===== src/rtl/tdm_demux_4to1.sv =====
// Receive-side TDM demux: collects four slots of a framed lane into four channel registers.
// Optional mid-frame idle timeout enabled by defining TDM_DEMUX_TIMEOUT_EN.
module tdm_demux_4to1 #(
  parameter int WIDTH   = 1,
  parameter int TIMEOUT = 15
) (
  input  logic               clk,
  input  logic               rst_n,
  input  logic [WIDTH-1:0]   d,
  input  logic               in_valid,
  input  logic               fsync,
  output logic [4*WIDTH-1:0] y,
  output logic [1:0]         s,
  output logic               frame_valid,
  output logic               err
);

  typedef enum logic [0:0] {IDLE = 1'b0, RUN = 1'b1} state_t;

  if (TIMEOUT < 1) begin : g_bad_timeout
    $error("TIMEOUT must be at least 1");
  end

  state_t             state_r;
  logic [1:0]         slot_r;
  logic [WIDTH-1:0]   sh0_r;
  logic [WIDTH-1:0]   sh1_r;
  logic [WIDTH-1:0]   sh2_r;
  logic [4*WIDTH-1:0] y_r;
  logic               fv_r;
  logic               err_r;
`ifdef TDM_DEMUX_TIMEOUT_EN
  localparam int CW = $clog2(TIMEOUT + 1);
  logic [CW-1:0]      idle_cnt_r;
`endif

  // Frame FSM: slot capture into shadows, atomic channel update and strobes.
  always_ff @(posedge clk or negedge rst_n) begin
    if (!rst_n) begin
      state_r    <= IDLE;
      slot_r     <= 2'd0;
      sh0_r      <= '0;
      sh1_r      <= '0;
      sh2_r      <= '0;
      y_r        <= '0;
      fv_r       <= 1'b0;
      err_r      <= 1'b0;
`ifdef TDM_DEMUX_TIMEOUT_EN
      idle_cnt_r <= '0;
`endif
    end else begin
      fv_r  <= 1'b0;
      err_r <= 1'b0;
      case (state_r)
        IDLE: begin
`ifdef TDM_DEMUX_TIMEOUT_EN
          idle_cnt_r <= '0;
`endif
          if (in_valid && fsync) begin
            sh0_r   <= d;
            slot_r  <= 2'd1;
            state_r <= RUN;
          end else begin
            slot_r  <= 2'd0;
          end
        end
        RUN: begin
          if (in_valid) begin
`ifdef TDM_DEMUX_TIMEOUT_EN
            idle_cnt_r <= '0;
`endif
            // An early sync drops the partial frame and restarts at slot 0.
            if (fsync) begin
              err_r  <= 1'b1;
              sh0_r  <= d;
              slot_r <= 2'd1;
            end else begin
              case (slot_r)
                2'd1: begin
                  sh1_r  <= d;
                  slot_r <= 2'd2;
                end
                2'd2: begin
                  sh2_r  <= d;
                  slot_r <= 2'd3;
                end
                default: begin
                  y_r     <= {d, sh2_r, sh1_r, sh0_r};
                  fv_r    <= 1'b1;
                  slot_r  <= 2'd0;
                  state_r <= IDLE;
                end
              endcase
            end
          end else begin
`ifdef TDM_DEMUX_TIMEOUT_EN
            if (idle_cnt_r == CW'(TIMEOUT - 1)) begin
              err_r      <= 1'b1;
              slot_r     <= 2'd0;
              idle_cnt_r <= '0;
              state_r    <= IDLE;
            end else begin
              idle_cnt_r <= idle_cnt_r + CW'(1);
            end
`else
            slot_r <= slot_r;
`endif
          end
        end
        default: begin
          state_r <= IDLE;
          slot_r  <= 2'd0;
        end
      endcase
    end
  end

  assign y           = y_r;
  assign s           = slot_r;
  assign frame_valid = fv_r;
  assign err         = err_r;

endmodule


===== config.mk =====
export PLATFORM = ihp-sg13g2
export DESIGN_NAME = tdm_demux_4to1
export DESIGN_NICKNAME = d
export VERILOG_FILES = /design/src/rtl/tdm_demux_4to1.sv
export SDC_FILE = /design/constraint.sdc
export NUM_CORES = 1
export LEC_CHECK = 0
export ABC_CLOCK_PERIOD_IN_PS = 900
export BUFFER_PORTS_ARGS = -buffer_cell sg13g2_buf_2
export CAP_MARGIN = 20
export CORE_AREA = 18 18 81 84
export CTS_BUF_LIST = sg13g2_buf_4
export DETAILED_ROUTE_END_ITERATION = 16
export DIE_AREA = 0 0 99 102
export GPL_ROUTABILITY_DRIVEN = 0
export GPL_TIMING_DRIVEN = 0
export PLACE_DENSITY = 0.42
export SKIP_CTS_REPAIR_TIMING = 1
export SLEW_MARGIN = 10
export SYNTH_ARGS = -nofsm -noshare
export SYNTH_HDL_FRONTEND = slang
export SYNTH_SLANG_ARGS = --single-unit

===== constraint.sdc =====
create_clock -name clk -period 0.9 [get_ports clk]
set_clock_uncertainty 0.1 [all_clocks]
set_input_delay 0.09 -clock clk [delete_from_list [all_inputs] [get_ports clk]]
set_output_delay 0.09 -clock clk [all_outputs]
set_load 0.1 [all_outputs]

==> run summary, run 1 <==
The run finished, with violations left. The checks that failed: setup timing. Using the TritonRoute via totals, the vias-per-cell ratio works out to 5.517. The power per unit of standard cell area is 1432 nW/um2. Global routing used 2.159% of the available tracks.

The worst register-to-register path begins at state_r. The worst hold path belongs to the class input pin to register. The maximum clock frequency is 1.039 GHz.

The total count of hold-check failures in the final report was 0. The layout has 270 filler cells. The leakage power of the design is 186.1 nW. The largest individual stage delay along the critical path comes from the cell sg13g2_dfrbpq_2. The count of max-cap constraint violations came out at 0. The internal power came out at 1.129 mW. The die boundary width came out at 99 um.

After detailed routing, the average wire length per cell comes to 25.09 um. The path with the worst hold slack has its endpoint at s[1]. The worst register-to-register path ends at y[0].

The global-route wire length before repair came out at 2181 um. The core region is 4010 um2. The number of cells produced by synthesis is 37. The layout net count came out at 64.

Detailed placement ended at an HPWL of 1119 um. The largest stage delay on the critical path is 0.20 ns. The number of sinks driven by the clock tree came out at 12. The max-fanout violation count came out at 0. The required time at the endpoint of the critical path came out at 0.86 ns.

Of all nets on the critical path, the largest fanout is 5. Relative to the synthesized area, the layout overhead comes to 24.20%. The dominant combinational cell family by area after synthesis is multiplexers. The synthesized net count is 42. The logic gate share of total power came out at 28.4%. The worst setup path is captured at a register. The number of antenna violations at the first check in global routing is 0. The worst setup path is launched from a register. The time the final worst path needs with I/O delays and setup is 0.9625 ns.

Of the post-synthesis cell area, the part taken by muxes is 16.20%. Once the floorplan was initialized, standard cells occupied 22.62% of the core. The worst-case clock buffer depth is 2. Across the placement rows, the number of tap cells is 0. The via count of the first global-routing pass is 353. The analysis attributes to net switching a power of 483.8 uW. The switching part of the total came out at 29.99%. Input and output buffers added on the ports amount to 12. The number of diodes is 0. The sum of buffers and inverters on the critical path is 1. In the finished design, the share of the clock period the worst path needs comes to 106.9%. The count of unresolved DRC violations after routing came out at 0. Setup repair after global routing could not meet its margin everywhere.

The actual transition at the worst max-transition pin came out at 0.2286 ns. The worst hold margin came out at 0.03251 ns. Ranked by instance count, the synthesized netlist is headed by 12 x sg13g2_dfrbpq_1, 7 x sg13g2_mux2_1, 3 x sg13g2_nand2b_1. The number of violations reported at the end of detailed-routing iteration 0 is 45. The clock latency at the later pin of the worst-skew pair came out at 0.17 ns.

The worst-case setup margin in the final layout came out at -0.06252 ns. In this run the vertical extent of the chip is 102 um. The part of the Yosys area used for sequential elements came out at 64.80%.

The via total after detailed routing came out at 320. The critical path in this run is classified as register to register. The final setup violation count came out at 4. The critical path data arrival time came out at 0.92 ns. The relative max-transition margin came out at 90.88%.

In the post-synthesis netlist, the biggest area contributors are sg13g2_dfrbpq_1 65%, sg13g2_mux2_1 14%, sg13g2_nand2b_1 3.0%. The distinct cell type count of the synthesized netlist is 13. The register share of total power came out at 56.8%.

A synthesized cell averages 24.52 um2. Walking the worst path, the cells encountered are nand3b_1 -> nor3_2 -> buf_8 -> mux2_1. The yosys synthesis warning count came out at 1. CTS placed an instance of sg13g2_buf_4 at the clock tree root.

The cell class contributing the biggest share of worst-path delay is simple AND/OR/NAND/NOR gates. The most used flip-flop cell after synthesis is sg13g2_dfrbpq_1. The reg-to-reg setup timing slack is -0.06 ns. TritonCTS built the clock tree. The worst-case IR drop observed on VDD is 7578 uV. The mapped cell area came out at 907.2 um2. The number of nets with antenna violations after routing is 0. The final-report max-slew violation count was 0. The ratio of cells with drive above 1 in the final layout came out at 37.93%. The number of primary I/O pins came out at 13. The placement row count came out at 17.

The number of iterations in the first detailed-routing pass came out at 2. The aggregate global routing overflow came out at 0. The number of flip-flops and latches in the synthesized netlist is 12. In this run the most critical hold path is launched from fsync. The maximum level of the CTS H-tree is 1. The pin count of the biggest net entering global routing is 9. The logic depth of the worst register-to-register path is 4. The area enclosed by the die boundary came out at 10,100 um2.

In this run, the clock network consumes 14.8% of the power. The clock-pin slew on the worst setup and hold paths is 0.05 ns. The worst hold path stage count is 3. Summing the areas of all xor and xnor instances in the mapped netlist gives 0% of the synthesized area. TritonCTS created 3 clock buffers.

The synthesized netlist devotes 4.800% of its cell area to compound gates. For this block, the routed nets add up to 1455 um of wire. The largest total area in the synthesized netlist belongs to sg13g2_dfrbpq_1. The most common cell in the synthesized netlist is sg13g2_dfrbpq_1. The area fraction in and, or, nand and nor cells after synthesis came out at 14.20%.

The setup TNS after final layout is -0.2422 ns. The portion of synthesized cell area occupied by the leading cell type came out at 64.80%.
==> power by group through the flow <==
| stage | Clock, mW | Combinational (mW) | Sequential (mW) |
|---|---|---|---|
| 2_1_floorplan | 0 | 0.0872 | 1.19 |
| 3_3_place_gp | 0 | 0.448 | 0.928 |
| 3_5_place_dp | 0 | 0.450 | 0.929 |
| 4_1_cts | 0.248 | 0.451 | 0.919 |
| 5_1_grt | 0.272 | 0.479 | 0.925 |
| 6_report | 0.239 | 0.458 | 0.916 |
==> worst min-delay path, stage by stage <==
cell and delay [ns]:
sg13g2_buf_2 0.06, sg13g2_nand2b_1 0.07, sg13g2_o21ai_1 0.05
==> cell families (layout without fill, tap and decap cells) <==
group | count (synthesis) | after routing
simple gates | 13 | 13
flops | 12 | 12
mux | 8 | 8
compound gates | 4 | 4
buf+inv | 0 | 21
==> layout by cell type, fill, tap and decap left out, drive strengths merged <==
cell / n
buf: 20
dfrbpq: 12
mux2: 8
nand2b: 3
nand3b: 2
and2: 2
a21o: 2
nor2: 2
nor2b: 2
nor3: 1
nand3: 1
a21oi: 1
o21ai: 1
inv: 1
==> worst max path at each step <==
stage,startpoint,to,slack (ns),cells after the start
floorplan,s[1],y[0],-0.14,3
global placement,state_r,y[0],-0.18,3
detailed placement,state_r,y[0],-0.19,3
CTS,state_r,y[0],-0.20,3
global route,state_r,y[3],-0.11,4
finish,state_r,y[0],-0.06,4
==> routing by layer <==
layer,part of all wire (%),wire length [um],track usage [%]
Metal5,0,0,0
Metal4,0,0,0
Metal3,50,724,4.236
Metal2,50,730,4.372
==> registers in the layout (all words and copies together) (netlist names) <==
register,count
y,4
s,2
err,1
frame_valid,1
sh0_r,1
sh1_r,1
sh2_r,1
state_r,1
==> cell type report <==
type,instances,area (um2),area share [%]
Clock inverter,1,5.443,0.4831
Clock buffer,3,43.55,3.865
Timing Repair Buffer,17,161.5,14.33
Multi-Input combinational cell,25,323.0,28.66
Sequential cell,12,593.3,52.66
==> through the flow <==
stage	setup WS [ns]	power, mW	utilization [%]	instance area, um2	cells
floorplan	-0.1351	1.280	-	914.5	37
global placement	-0.1807	1.376	25.52	1023	49
detailed placement	-0.1859	1.378	25.88	1038	51
CTS	-0.1953	1.618	27.10	1087	55
global route	-0.1066	1.675	28.10	1127	58
finish	-0.06252	1.613	28.10	1127	58
Power figures use the tool's default switching activity.
==> inputs of run 2 (changes only) <==
--- a/config.mk
+++ b/config.mk
@@ -15,6 +15,7 @@
 export GPL_ROUTABILITY_DRIVEN = 0
 export GPL_TIMING_DRIVEN = 0
 export PLACE_DENSITY = 0.42
+export RECOVER_POWER = 25
 export SKIP_CTS_REPAIR_TIMING = 1
 export SLEW_MARGIN = 10
 export SYNTH_ARGS = -nofsm -noshare
==> run 2 against run 1 <==
The flow still finishes with violations (setup timing). Flip-flop and latch count is the same. Sequential share of layout area grew 0.085 points. Via count is the same. Clock power is essentially flat. Non-clock buffer count is the same. Largest power group unchanged.
==> run summary, run 2 (same netlist as run 1, synthesis figures left out) <==
The endpoint of the lowest-slack register-to-register path was y[0] (unchanged). The setup TNS after final layout came out at -0.2420 ns (was -0.2422 ns). The post-route core utilization is 28.05% (was 28.10%). The estimated wirelength of the detail-placed design came to 1119 um (unchanged).

The maximum fanout along the worst path is 5 (unchanged). The clock buffer count from CTS came out at 3 (unchanged). The internal power is 1.129 mW (about the same). The final non-filler cell total came out at 58 (unchanged). The relative max-transition margin came out at 90.88% (about the same).

The via total after detailed routing came out at 320 (unchanged). The total count of hold-check failures in the final report came out at 0 (unchanged). The number of sinks driven by the clock tree was 12 (unchanged). The clock network power share came out at 14.8% (about the same). The logic gate share of total power was 28.4% (about the same). The global-route wire length before repair is 2181 um (unchanged). The power per unit of standard cell area is 1434 nW/um2 (was 1432 nW/um2). The time the final worst path needs with I/O delays and setup is 0.9625 ns (about the same). The reported net switching power is 483.8 uW (about the same). The reg-to-reg setup timing slack is -0.06 ns (about the same). The CTS tree was done (unchanged).

The number of antenna violations at the first check in global routing came out at 0 (unchanged). The overall fraction of global-route tracks in use came out at 2.159% (unchanged). The layout filler cell count came out at 270 (unchanged). The launch point of the worst path is state_r (unchanged).

The worst-case setup margin in the final layout is -0.06248 ns (was -0.06252 ns). The number of nets with antenna violations after routing came out at 0 (unchanged). The sum of buffers and inverters on the critical path is 1 (unchanged). The final cycle utilization of the critical path was 106.9% (about the same).

The count of input and output buffers is 12 (unchanged). The Metal2 track demand over resource in global routing is 4.372% (unchanged). The critical path data arrival time is 0.92 ns (about the same). The worst min-delay path class is input pin to register (unchanged). The average wire length per cell after detail routing came out at 25.03 um (was 25.09 um). The clock-pin slew on the worst setup and hold paths is 0.05 ns (about the same).

The final setup violation count is 4 (unchanged). The die height came out at 102 um (unchanged). The flip-flop count of the largest register, all copies and words added is 4 (unchanged).

The peak supply drop is 7577 uV (was 7578 uV). The most congested layer reported by global routing was Metal2 (unchanged). The worst hold margin came out at 0.03282 ns (was 0.03251 ns). The kind of start point of the critical path is a register (unchanged).

The largest stage delay on the critical path is 0.20 ns (about the same). The startpoint-to-endpoint class of the critical path is register to register (unchanged). The Metal4 capacity usage during global routing is 0% (unchanged). The required time at the endpoint of the critical path is 0.86 ns (about the same). The pin count of the biggest net entering global routing came out at 9 (unchanged).

The root cell of the clock tree is sg13g2_buf_4 (unchanged). The overall power of the completed layout is 1.613 mW (about the same). The Metal3 usage came out at 4.236% (unchanged). The worst-case clock buffer depth came out at 2 (unchanged).

Critical path cell sequence: nand3b_1 -> nor3_2 -> buf_8 -> mux2_1 (unchanged). The leakage power of the design is 186.0 nW (was 186.1 nW). The number of primary I/O pins was 13 (unchanged). The cell class contributing the biggest share of worst-path delay was simple AND/OR/NAND/NOR gates (unchanged).

The number of diodes is 0 (unchanged). The number of violations reported at the end of detailed-routing iteration 0 is 45 (unchanged). The placement row count is 17 (unchanged). The area enclosed by the die boundary is 10,100 um2 (unchanged). The switching part of the total is 30.00% (was 29.99%). Failing checks: setup timing (unchanged).

The post-placement cell count came out at 51 (unchanged). The maximum clock frequency is 1.039 GHz (about the same). The launching point of the worst reg2reg path is state_r (unchanged).

The leading cell type in the layout, fill and taps excluded is sg13g2_buf_2 (unchanged). Leading cell types in the layout, fill and taps excluded: 11 x sg13g2_buf_2, 9 x sg13g2_dfrbpq_1, 7 x sg13g2_mux2_1 (was 12 x sg13g2_buf_2, 9 x sg13g2_dfrbpq_1, 7 x sg13g2_mux2_1). The logic depth of the worst path, buffers included is 4 (unchanged). The slowest library cell on the worst path is sg13g2_dfrbpq_2 (unchanged).

Outcome: finished, violations left (unchanged). The layout overhead on the synthesized area is 24.00% (was 24.20%). The count of unresolved DRC violations after routing was 0 (unchanged). The type of element capturing the critical path is a register (unchanged). The post-detailed-route via-to-cell ratio came out at 5.517 (unchanged). The register share of total power is 56.8% (about the same).

RSZ-0062 raised after global routing: true (unchanged). The logic depth of the worst register-to-register path is 4 (unchanged). The maximum level of the CTS H-tree came out at 1 (unchanged). The ratio of cells with drive above 1 in the final layout came out at 36.21% (was 37.93%). The via count of the first global-routing pass came out at 353 (unchanged). The count of max-cap constraint violations came out at 0 (unchanged).

The count of inserted tapcells is 0 (unchanged). The aggregate global routing overflow came out at 0 (unchanged). The destination of the critical timing path is y[0] (unchanged). The layout net count is 64 (unchanged). The die boundary width came out at 99 um (unchanged). The area of the core came out at 4010 um2 (unchanged). The initial standard-cell utilization of the core came out at 22.62% (unchanged).

The final-report max-slew violation count came to 0 (unchanged). The max-fanout violation count came out at 0 (unchanged). The clock latency at the later pin of the worst-skew pair is 0.17 ns (about the same). The number of iterations in the first detailed-routing pass came out at 2 (unchanged). The sum of routed wire length over all layers was 1452 um (was 1455 um). The actual transition at the worst max-transition pin is 0.2287 ns (was 0.2286 ns).
-- run 2: area by class of cell --
cell class / count / area, um2 / share of cell area, %
repair buffers: 17 / 159.7 / 14.19
flip-flops and latches: 12 / 593.3 / 52.74
clock buffers: 3 / 43.55 / 3.871
multi-input cells: 25 / 323.0 / 28.71
clock inverters: 1 / 5.443 / 0.4839
-- run 2: per-stage QoR --
step           setup WS, ns  area (um2)
4_1_cts             -0.1953        1087
5_1_grt             -0.1066        1125
3_3_place_gp        -0.1807        1023
6_report           -0.06248        1125
3_5_place_dp        -0.1859        1038
2_1_floorplan       -0.1351       914.5
-- run 2: worst min-delay path by stage --
stage | from | to | slack, ns | cells after the start
final | fsync | s[1] | 0.03 | 3
after global routing | d | sh1_r | 0.04 | 2
after CTS | fsync | s[1] | 0.03 | 3
after detailed placement | sh2_r | y[2] | 0.21 | 1
after global placement | y[1] | y[1] | 0.21 | 1
after floorplan | rst_n | err | 0.09 | 0
-- run 2: tightest hold or removal path: stages --
cell and delay [ns]:
sg13g2_buf_2 0.06, sg13g2_nand2b_1 0.07, sg13g2_o21ai_1 0.05
-- run 2: power by group through the flow --
stage	sequential [mW]	clock (mW)	combinational, mW
2_1_floorplan	1.19	0	0.0872
3_3_place_gp	0.928	0	0.448
3_5_place_dp	0.929	0	0.450
4_1_cts	0.919	0.248	0.451
5_1_grt	0.925	0.272	0.478
6_report	0.916	0.239	0.458
-- run 2: layer usage --
metal	share of wire, %	wire length (um)
Metal3	50	722
Metal5	0	0
Metal2	50	730
Metal4	0	0
